==> config.mk <==
export PLATFORM = ihp-sg13g2
export DESIGN_NAME = arb_grant_dispatcher_flat
export DESIGN_NICKNAME = d
export VERILOG_FILES = /design/src/rtl/arb_pkg.sv /design/src/rtl/arb_grant_dispatcher_if.sv /design/src/rtl/arb_out_fifo.sv /design/src/rtl/arb_grant_dispatcher.sv /design/src/flat_wrapper.sv
export SDC_FILE = /design/constraint.sdc
export NUM_CORES = 1
export LEC_CHECK = 0
export BUFFER_PORTS_ARGS = -buffer_cell sg13g2_buf_4
export CAP_MARGIN = 20
export CORE_ASPECT_RATIO = 2
export CORE_MARGIN = 17
export CORE_UTILIZATION = 30
export CTS_CLUSTER_SIZE = 7
export DETAILED_ROUTE_END_ITERATION = 12
export GPL_TIMING_DRIVEN = 0
export PLACE_DENSITY = 0.6
export SLEW_MARGIN = 15
export SYNTH_ARGS = -nofsm -noshare
export SYNTH_HDL_FRONTEND = slang
export SYNTH_SLANG_ARGS = --single-unit
==> constraint.sdc <==
create_clock -name clk -period 2.9 [get_ports clk]
set_clock_uncertainty 0.1 [all_clocks]
set_input_delay 0.58 -clock clk [delete_from_list [all_inputs] [get_ports clk]]
set_output_delay 0.58 -clock clk [all_outputs]
set_load 0.005 [all_outputs]
==> src/rtl/arb_pkg.sv <==
// rtl/arb_pkg.sv - shared constants and helpers for the grant dispatcher
//
// Purpose : output buffer depth, count width and the one-hot helper that
//           turns a grant index into the requester accept vector.
// Ports   : none (package).
package arb_pkg;

   // The dispatcher's output buffer holds exactly two entries; its 1-bit
   // head/tail pointers rely on this.
   localparam int ARB_BUF_DEPTH = 2;
   localparam int ARB_CNT_W     = $clog2(ARB_BUF_DEPTH + 1);

   // Widest requester vector the one-hot helper can produce; callers cast
   // the result down to their own NUM_REQUESTS width.
   localparam int ARB_MAX_REQ = 64;

   typedef logic [ARB_MAX_REQ-1:0] arb_vec_t;

   function automatic arb_vec_t onehot(input int unsigned idx);
      return arb_vec_t'(1) << idx;
   endfunction

endpackage

==> src/rtl/arb_grant_dispatcher_if.sv <==
// rtl/arb_grant_dispatcher_if.sv - request, arbiter and output bundle for the dispatcher
//
// Purpose : groups the requester channels, the arbiter req/grant pair, the
//           downstream valid/ready channel and the error flag.
// Modports: slave  - dispatcher view (consumes requests/grants, drives output)
//           master - environment view (requesters, arbiter and consumer)
// Signals : req_valid/req_data/req_ready  requester channels
//           arb_req/arb_gnt/arb_gnt_valid  arbiter connection
//           out_valid/out_data/out_src/out_ready  downstream channel
//           err_bad_gnt  sticky protocol error
interface arb_grant_dispatcher_if #(
   parameter int NUM_REQUESTS = 4,
   parameter int DATA_WIDTH   = 32
);
   localparam int IDX_W = (NUM_REQUESTS > 1) ? $clog2(NUM_REQUESTS) : 1;

   logic [NUM_REQUESTS-1:0]            req_valid;
   logic [NUM_REQUESTS*DATA_WIDTH-1:0] req_data;
   logic [NUM_REQUESTS-1:0]            req_ready;
   logic [NUM_REQUESTS-1:0]            arb_req;
   logic [IDX_W-1:0]                   arb_gnt;
   logic                               arb_gnt_valid;
   logic                               out_valid;
   logic [DATA_WIDTH-1:0]              out_data;
   logic [IDX_W-1:0]                   out_src;
   logic                               out_ready;
   logic                               err_bad_gnt;

   modport slave (
      input  req_valid, req_data, arb_gnt, arb_gnt_valid, out_ready,
      output req_ready, arb_req, out_valid, out_data, out_src, err_bad_gnt
   );

   modport master (
      output req_valid, req_data, arb_gnt, arb_gnt_valid, out_ready,
      input  req_ready, arb_req, out_valid, out_data, out_src, err_bad_gnt
   );

endinterface

==> src/rtl/arb_out_fifo.sv <==
// rtl/arb_out_fifo.sv - generic 2-entry circular buffer
//
// Purpose : holds accepted {payload, source} entries in FIFO order.
// Ports   : clk, rst        clock, synchronous active-high reset
//           wr_en, wr_data  push (ignored while full)
//           rd_en           pop of the head entry (ignored while empty)
//           rd_data         head entry, straight from storage
//           count           number of valid entries (0..2)
module arb_out_fifo
   import arb_pkg::*;
#(
   parameter int WIDTH = 34
) (
   input  logic                 clk,
   input  logic                 rst,
   input  logic                 wr_en,
   input  logic [WIDTH-1:0]     wr_data,
   input  logic                 rd_en,
   output logic [WIDTH-1:0]     rd_data,
   output logic [ARB_CNT_W-1:0] count
);

   localparam logic [ARB_CNT_W-1:0] CNT_FULL = ARB_CNT_W'(ARB_BUF_DEPTH);

   logic [WIDTH-1:0]     mem_q [ARB_BUF_DEPTH];
   logic [WIDTH-1:0]     mem_d [ARB_BUF_DEPTH];
   logic                 head_q, head_d;
   logic                 tail_q, tail_d;
   logic [ARB_CNT_W-1:0] count_q, count_d;
   logic                 do_wr;
   logic                 do_rd;

   assign do_wr = wr_en & (count_q != CNT_FULL);
   assign do_rd = rd_en & (count_q != '0);

   always_comb begin
      mem_d   = mem_q;
      head_d  = head_q;
      tail_d  = tail_q;
      count_d = count_q;
      if (do_wr) begin
         mem_d[tail_q] = wr_data;
         tail_d        = ~tail_q;
      end
      if (do_rd) begin
         head_d = ~head_q;
      end
      // Push and pop together leave the occupancy unchanged.
      unique case ({do_wr, do_rd})
         2'b10:   count_d = count_q + ARB_CNT_W'(1);
         2'b01:   count_d = count_q - ARB_CNT_W'(1);
         default: count_d = count_q;
      endcase
   end

   always_ff @(posedge clk) begin
      if (rst) begin
         mem_q   <= '{default: '0};
         head_q  <= 1'b0;
         tail_q  <= 1'b0;
         count_q <= '0;
      end else begin
         mem_q   <= mem_d;
         head_q  <= head_d;
         tail_q  <= tail_d;
         count_q <= count_d;
      end
   end

   assign rd_data = mem_q[head_q];
   assign count   = count_q;

endmodule

==> src/rtl/arb_grant_dispatcher.sv <==
// rtl/arb_grant_dispatcher.sv - turns arbiter index grants into buffered transfers
//
// Purpose : gates the arbiter request vector on buffer space, accepts the
//           granted requester in the grant cycle, buffers its payload and
//           id, and drains the buffer to one downstream consumer.
// Ports   : clk  clock, rising edge
//           rst  synchronous active-high reset
//           bus  arb_grant_dispatcher_if.slave (requests, arbiter, output,
//                sticky err_bad_gnt)
module arb_grant_dispatcher
   import arb_pkg::*;
#(
   parameter int NUM_REQUESTS = 4,
   parameter int DATA_WIDTH   = 32
) (
   input logic                   clk,
   input logic                   rst,
   arb_grant_dispatcher_if.slave bus
);

   localparam int IDX_W   = (NUM_REQUESTS > 1) ? $clog2(NUM_REQUESTS) : 1;
   localparam int ENTRY_W = DATA_WIDTH + IDX_W;
   localparam logic [ARB_CNT_W-1:0] CNT_FULL = ARB_CNT_W'(ARB_BUF_DEPTH);

   logic [ARB_CNT_W-1:0]  fifo_count;
   logic [ENTRY_W-1:0]    fifo_wr_data;
   logic [ENTRY_W-1:0]    fifo_rd_data;
   logic [DATA_WIDTH-1:0] gnt_data;
   logic                  gnt_req_valid;
   logic                  space;
   logic                  accept;
   logic                  bad_gnt;
   logic                  out_valid_w;
   logic                  pop;
   logic                  err_q, err_d;

   // Select the granted requester's payload and valid. An index with no
   // matching requester (possible when NUM_REQUESTS is not a power of two)
   // selects nothing, so it reads as an invalid requester and becomes a
   // bad grant below.
   always_comb begin
      gnt_data      = '0;
      gnt_req_valid = 1'b0;
      for (int i = 0; i < NUM_REQUESTS; i++) begin
         if (bus.arb_gnt == IDX_W'(i)) begin
            gnt_data      = bus.req_data[i*DATA_WIDTH +: DATA_WIDTH];
            gnt_req_valid = bus.req_valid[i];
         end
      end
   end

   assign space       = (fifo_count != CNT_FULL);
   assign accept      = bus.arb_gnt_valid & space & gnt_req_valid;
   assign bad_gnt     = bus.arb_gnt_valid & ~accept;
   assign out_valid_w = (fifo_count != '0);
   assign pop         = out_valid_w & bus.out_ready;

   // Withholding requests while full stops the arbiter from rotating its
   // priority on grants that could not be taken.
   assign bus.arb_req   = space ? bus.req_valid : '0;
   assign bus.req_ready = accept ? NUM_REQUESTS'(onehot(32'(bus.arb_gnt))) : '0;

   assign fifo_wr_data = {gnt_data, bus.arb_gnt};

   arb_out_fifo #(
      .WIDTH (ENTRY_W)
   ) u_out_fifo (
      .clk     (clk),
      .rst     (rst),
      .wr_en   (accept),
      .wr_data (fifo_wr_data),
      .rd_en   (pop),
      .rd_data (fifo_rd_data),
      .count   (fifo_count)
   );

   assign err_d = err_q | bad_gnt;

   always_ff @(posedge clk) begin
      if (rst) begin
         err_q <= 1'b0;
      end else begin
         err_q <= err_d;
      end
   end

   assign bus.out_valid   = out_valid_w;
   assign bus.out_data    = fifo_rd_data[ENTRY_W-1:IDX_W];
   assign bus.out_src     = fifo_rd_data[IDX_W-1:0];
   assign bus.err_bad_gnt = err_q;

endmodule

==> src/flat_wrapper.sv <==
// flat-port wrapper written by rule: the top's interface ports become plain ports
module arb_grant_dispatcher_flat import arb_pkg::*;
#(
   parameter int NUM_REQUESTS = 4,
   parameter int DATA_WIDTH   = 32
)
  (clk, rst, bus_req_valid, bus_req_data, bus_arb_gnt, bus_arb_gnt_valid, bus_out_ready, bus_req_ready, bus_arb_req, bus_out_valid, bus_out_data, bus_out_src, bus_err_bad_gnt);
  arb_grant_dispatcher_if #(.NUM_REQUESTS(NUM_REQUESTS), .DATA_WIDTH(DATA_WIDTH)) bus_i ();
  input logic clk;
  input logic rst;
  input wire logic [$bits(bus_i.req_valid)-1:0] bus_req_valid;
  input wire logic [$bits(bus_i.req_data)-1:0] bus_req_data;
  input wire logic [$bits(bus_i.arb_gnt)-1:0] bus_arb_gnt;
  input wire logic [$bits(bus_i.arb_gnt_valid)-1:0] bus_arb_gnt_valid;
  input wire logic [$bits(bus_i.out_ready)-1:0] bus_out_ready;
  output wire logic [$bits(bus_i.req_ready)-1:0] bus_req_ready;
  output wire logic [$bits(bus_i.arb_req)-1:0] bus_arb_req;
  output wire logic [$bits(bus_i.out_valid)-1:0] bus_out_valid;
  output wire logic [$bits(bus_i.out_data)-1:0] bus_out_data;
  output wire logic [$bits(bus_i.out_src)-1:0] bus_out_src;
  output wire logic [$bits(bus_i.err_bad_gnt)-1:0] bus_err_bad_gnt;
  assign bus_i.req_valid = bus_req_valid;
  assign bus_i.req_data = bus_req_data;
  assign bus_i.arb_gnt = bus_arb_gnt;
  assign bus_i.arb_gnt_valid = bus_arb_gnt_valid;
  assign bus_i.out_ready = bus_out_ready;
  assign bus_req_ready = bus_i.req_ready;
  assign bus_arb_req = bus_i.arb_req;
  assign bus_out_valid = bus_i.out_valid;
  assign bus_out_data = bus_i.out_data;
  assign bus_out_src = bus_i.out_src;
  assign bus_err_bad_gnt = bus_i.err_bad_gnt;
  arb_grant_dispatcher #(.NUM_REQUESTS(NUM_REQUESTS), .DATA_WIDTH(DATA_WIDTH)) u_core (.clk(clk), .rst(rst), .bus(bus_i));
endmodule
==> metrics.csv <==
stage,metric,value,unit
sta,RSZ-0062 raised after global routing,false,
synthesis,Synth Flop Type,dfrbpq_1,
floorplanning,FP Rows,62,
outcome,outcome,"complete, but fails checks",
drt,post-route ant nets,0,
synthesis,sequential area share after synthesis,0.4241,
sta,Tightest Pin Transition,0.4857,ns
drt,wire length per cell,32.76,µm
global_routing,vias in the first global route,4148,
floorplanning,Starting Density,0.3047,
sta,worst relative slew slack,0.8063,
global_routing,initial antenna violation count,0,
worst_setup_path,Worst EP required,2.22,ns
worst_setup_path,WP data arrival,1.84,ns
floorplanning,Die X,152.6,µm
floorplanning,Core Area,0.02767,mm²
floorplanning,die area,0.04136,mm²
final_layout,Layout area overhead,48.67,%
sta,final clock period utilization by the worst path,0.8681,
power,static leakage power,1048,nW
place,PortBufs,178,
synthesis,Post-Synthesis Cells,385,
power,Power Density,247.5,mW/mm²
global_routing,gr usage total,0.07517,
power,Tot Pwr,3.102,mW
global_routing,gr ovfl total,0,
job,total of max-cap violations,0,
clocking,# hold bufs at CTS,0,
synthesis,Ys Warns,1,
clocking,CTS Root Cell,buf_8,
final_layout,fraction of layout cells with a size suffix above 1,0.3038,
sta,Fin Setup TNS,0,ns
clocking,clock latency on the worst-skew pair,0.29,ns
clocking,CTS Sinks,73,
final_layout,Nets,821,
sta,final hold vios,0,
synthesis,#FFs+latches synth,73,
drt,Routed WL,22540,µm
final_layout,n_diodes,0,
outcome,failing checks,max-fanout violations,
floorplanning,IO Count,182,
worst_hold_path,Hold WC Path Type,register to register,
synthesis,average size of a mapped cell,21.90,µm²
drt,# DRC,0,
sta,endpoints failing setup,0,
drt,via count,3652,
sta,max-fanout violation count,1,
floorplanning,Die Height,271.1,µm
sta,fmax,397.2,MHz
worst_setup_path,CP max FO,8,
place,RD Place Congestion,0.5896,
drt,vias per std cell,5.308,
worst_setup_path,Setup CP Type,input port to output pin,
worst_setup_path,Setup crit end kind,output pin,
clocking,CTS resizes,0,
synthesis,post-synth cell types,23,
global_routing,pin count of the biggest net entering global routing,17,
power,peak supply drop,2.844,mV
clocking,clk slew on worst S/H paths,0.03,ns
drt,drt first-iter violations,120,
drt,Pre-antenna DRT Iters,4,
clocking,H-tree depth,4,
clocking,CTS Buf Count,17,
worst_setup_path,crit start category,input port,
sta,minimum clock period after layout,2.518,ns
clocking,postcts setup bufs,0,
floorplanning,Tapcells,0,
sta,fin. max-slew vios,0,
place,hpwl dp,19210,µm
synthesis,Synth Cell Area,0.008433,mm²
global_routing,global-route wire length before repair,32940,µm
clocking,CTS Buffer Depth,2,
clocking,CTS tree,built,
## synth_stat cells, types with 2 or more instances
cell / n / area, µm²
or2_1: 2 / 18.14
nor2b_1: 108 / 979.8
nor3_1: 6 / 54.43
buf_4: 3 / 43.55
nor2_1: 3 / 21.77
a21o_1: 2 / 25.40
a21oi_1: 4 / 36.29
o21ai_1: 2 / 18.14
buf_1: 20 / 145.2
mux2_1: 106 / 1923
mux4_1: 32 / 1219
dfrbpq_1: 73 / 3576
nand2_1: 2 / 14.52
buf_8: 9 / 212.3
inv_1: 5 / 27.22
## cell type report
class	instances	area, µm²
fill	1639	15140
multi-input combinational	272	4367
sequential	73	3576
timing repair buffer	207	2794
clock buffer	17	749.3
tie	73	529.8
buffer	34	455.4
clock inverter	7	38.10
inverter	5	27.22
## power breakdown
part / switching (mW) / total [mW] / internal (mW)
clock network: 0.346 / 1.18 / 0.831
registers: 0.0144 / 1.44 / 1.43
logic: 0.167 / 0.483 / 0.316
## registers in the layout, indices dropped and copies added, names as in the netlist
name                      cells
u_core.bus.err_bad_gnt        1
u_core.u_out_fifo.count       2
u_core.u_out_fifo.head_q      1
u_core.u_out_fifo.mem_q      68
u_core.u_out_fifo.tail_q      1
## cells in the final DEF (no fill, tap or decap)
master,synthesis,final
inv_1,5,12
a21oi_1,4,4
nor2b_1,108,108
a22oi_1,1,1
dfrbpq_1,73,73
a21o_1,2,2
or2_1,2,2
and2_1,1,1
xor2_1,1,1
tiehi,1,73
mux2_1,106,106
mux4_1,32,32
o21ai_1,2,2
buf_1,20,49
nand2_1,2,2
buf_16,1,17
nor2_1,3,3
buf_4,3,181
or3_1,1,1
buf_8,9,10
buf_2,1,1
nor3_1,6,6
nand2b_1,1,1
## per-stage QoR
step	setup WS, ns	instance area, µm²	std cells	util	hold WS (ns)
after floorplan	1.072	8956	457	-	0.1774
after global placement	0.8222	11540	635	0.4170	0.1897
after detailed placement	0.3190	11750	664	0.4246	0.1927
after CTS	0.3090	12540	688	0.4531	0.2012
after global routing	0.2181	12540	688	0.4531	0.2119
final	0.3825	12540	688	0.4531	0.1972
## critical path, cell delays in order
cell and delay (ns):
buf_8 0.06, buf_1 0.27, buf_1 0.21, buf_1 0.28
inv_1 0.13, nor3_1 0.17, buf_4 0.14
## cells by family (layout without fill, tap and decap cells)
kind of cell / count (synthesis) / in the layout / share of synthesized area
xor+xnor: 1 / 1 / 0.001721
compound gates: 9 / 9 / 0.01075
simple gates: 124 / 124 / 0.1327
flops: 73 / 73 / 0.4241
other cells: 1 / 73 / 0.0008606
buf+inv: 39 / 270 / 0.05723
mux: 138 / 138 / 0.3726
## metal layers
| layer | vias up | track usage | routed length [µm] |
|---|---|---|---|
| Metal1 | 1994 | - | - |
| Metal5 | - | 0 | 0 |
| Metal3 | 26 | 0.1095 | 9401 |
| Metal2 | 1632 | 0.2029 | 12930 |
| Metal4 | 0 | 0 | 208 |
## path summary, 6_finish.rpt
| check | from | endpoint | slack (ns) | cells past startpoint |
|---|---|---|---|---|
| setup / recovery | bus_arb_gnt[0] | bus_req_ready[1] | 0.38 | 7 |
| hold / removal | u_core.bus.err_bad_gnt | u_core.bus.err_bad_gnt | 0.20 | 2 |
| setup reg to reg | u_core.u_out_fifo.count[1] | u_core.u_out_fifo.mem_q[65] | 1.25 | 8 |
| hold reg to reg | u_core.bus.err_bad_gnt | u_core.bus.err_bad_gnt | 0.20 | 2 |
No activity file was read; power rests on OpenSTA's default activity.
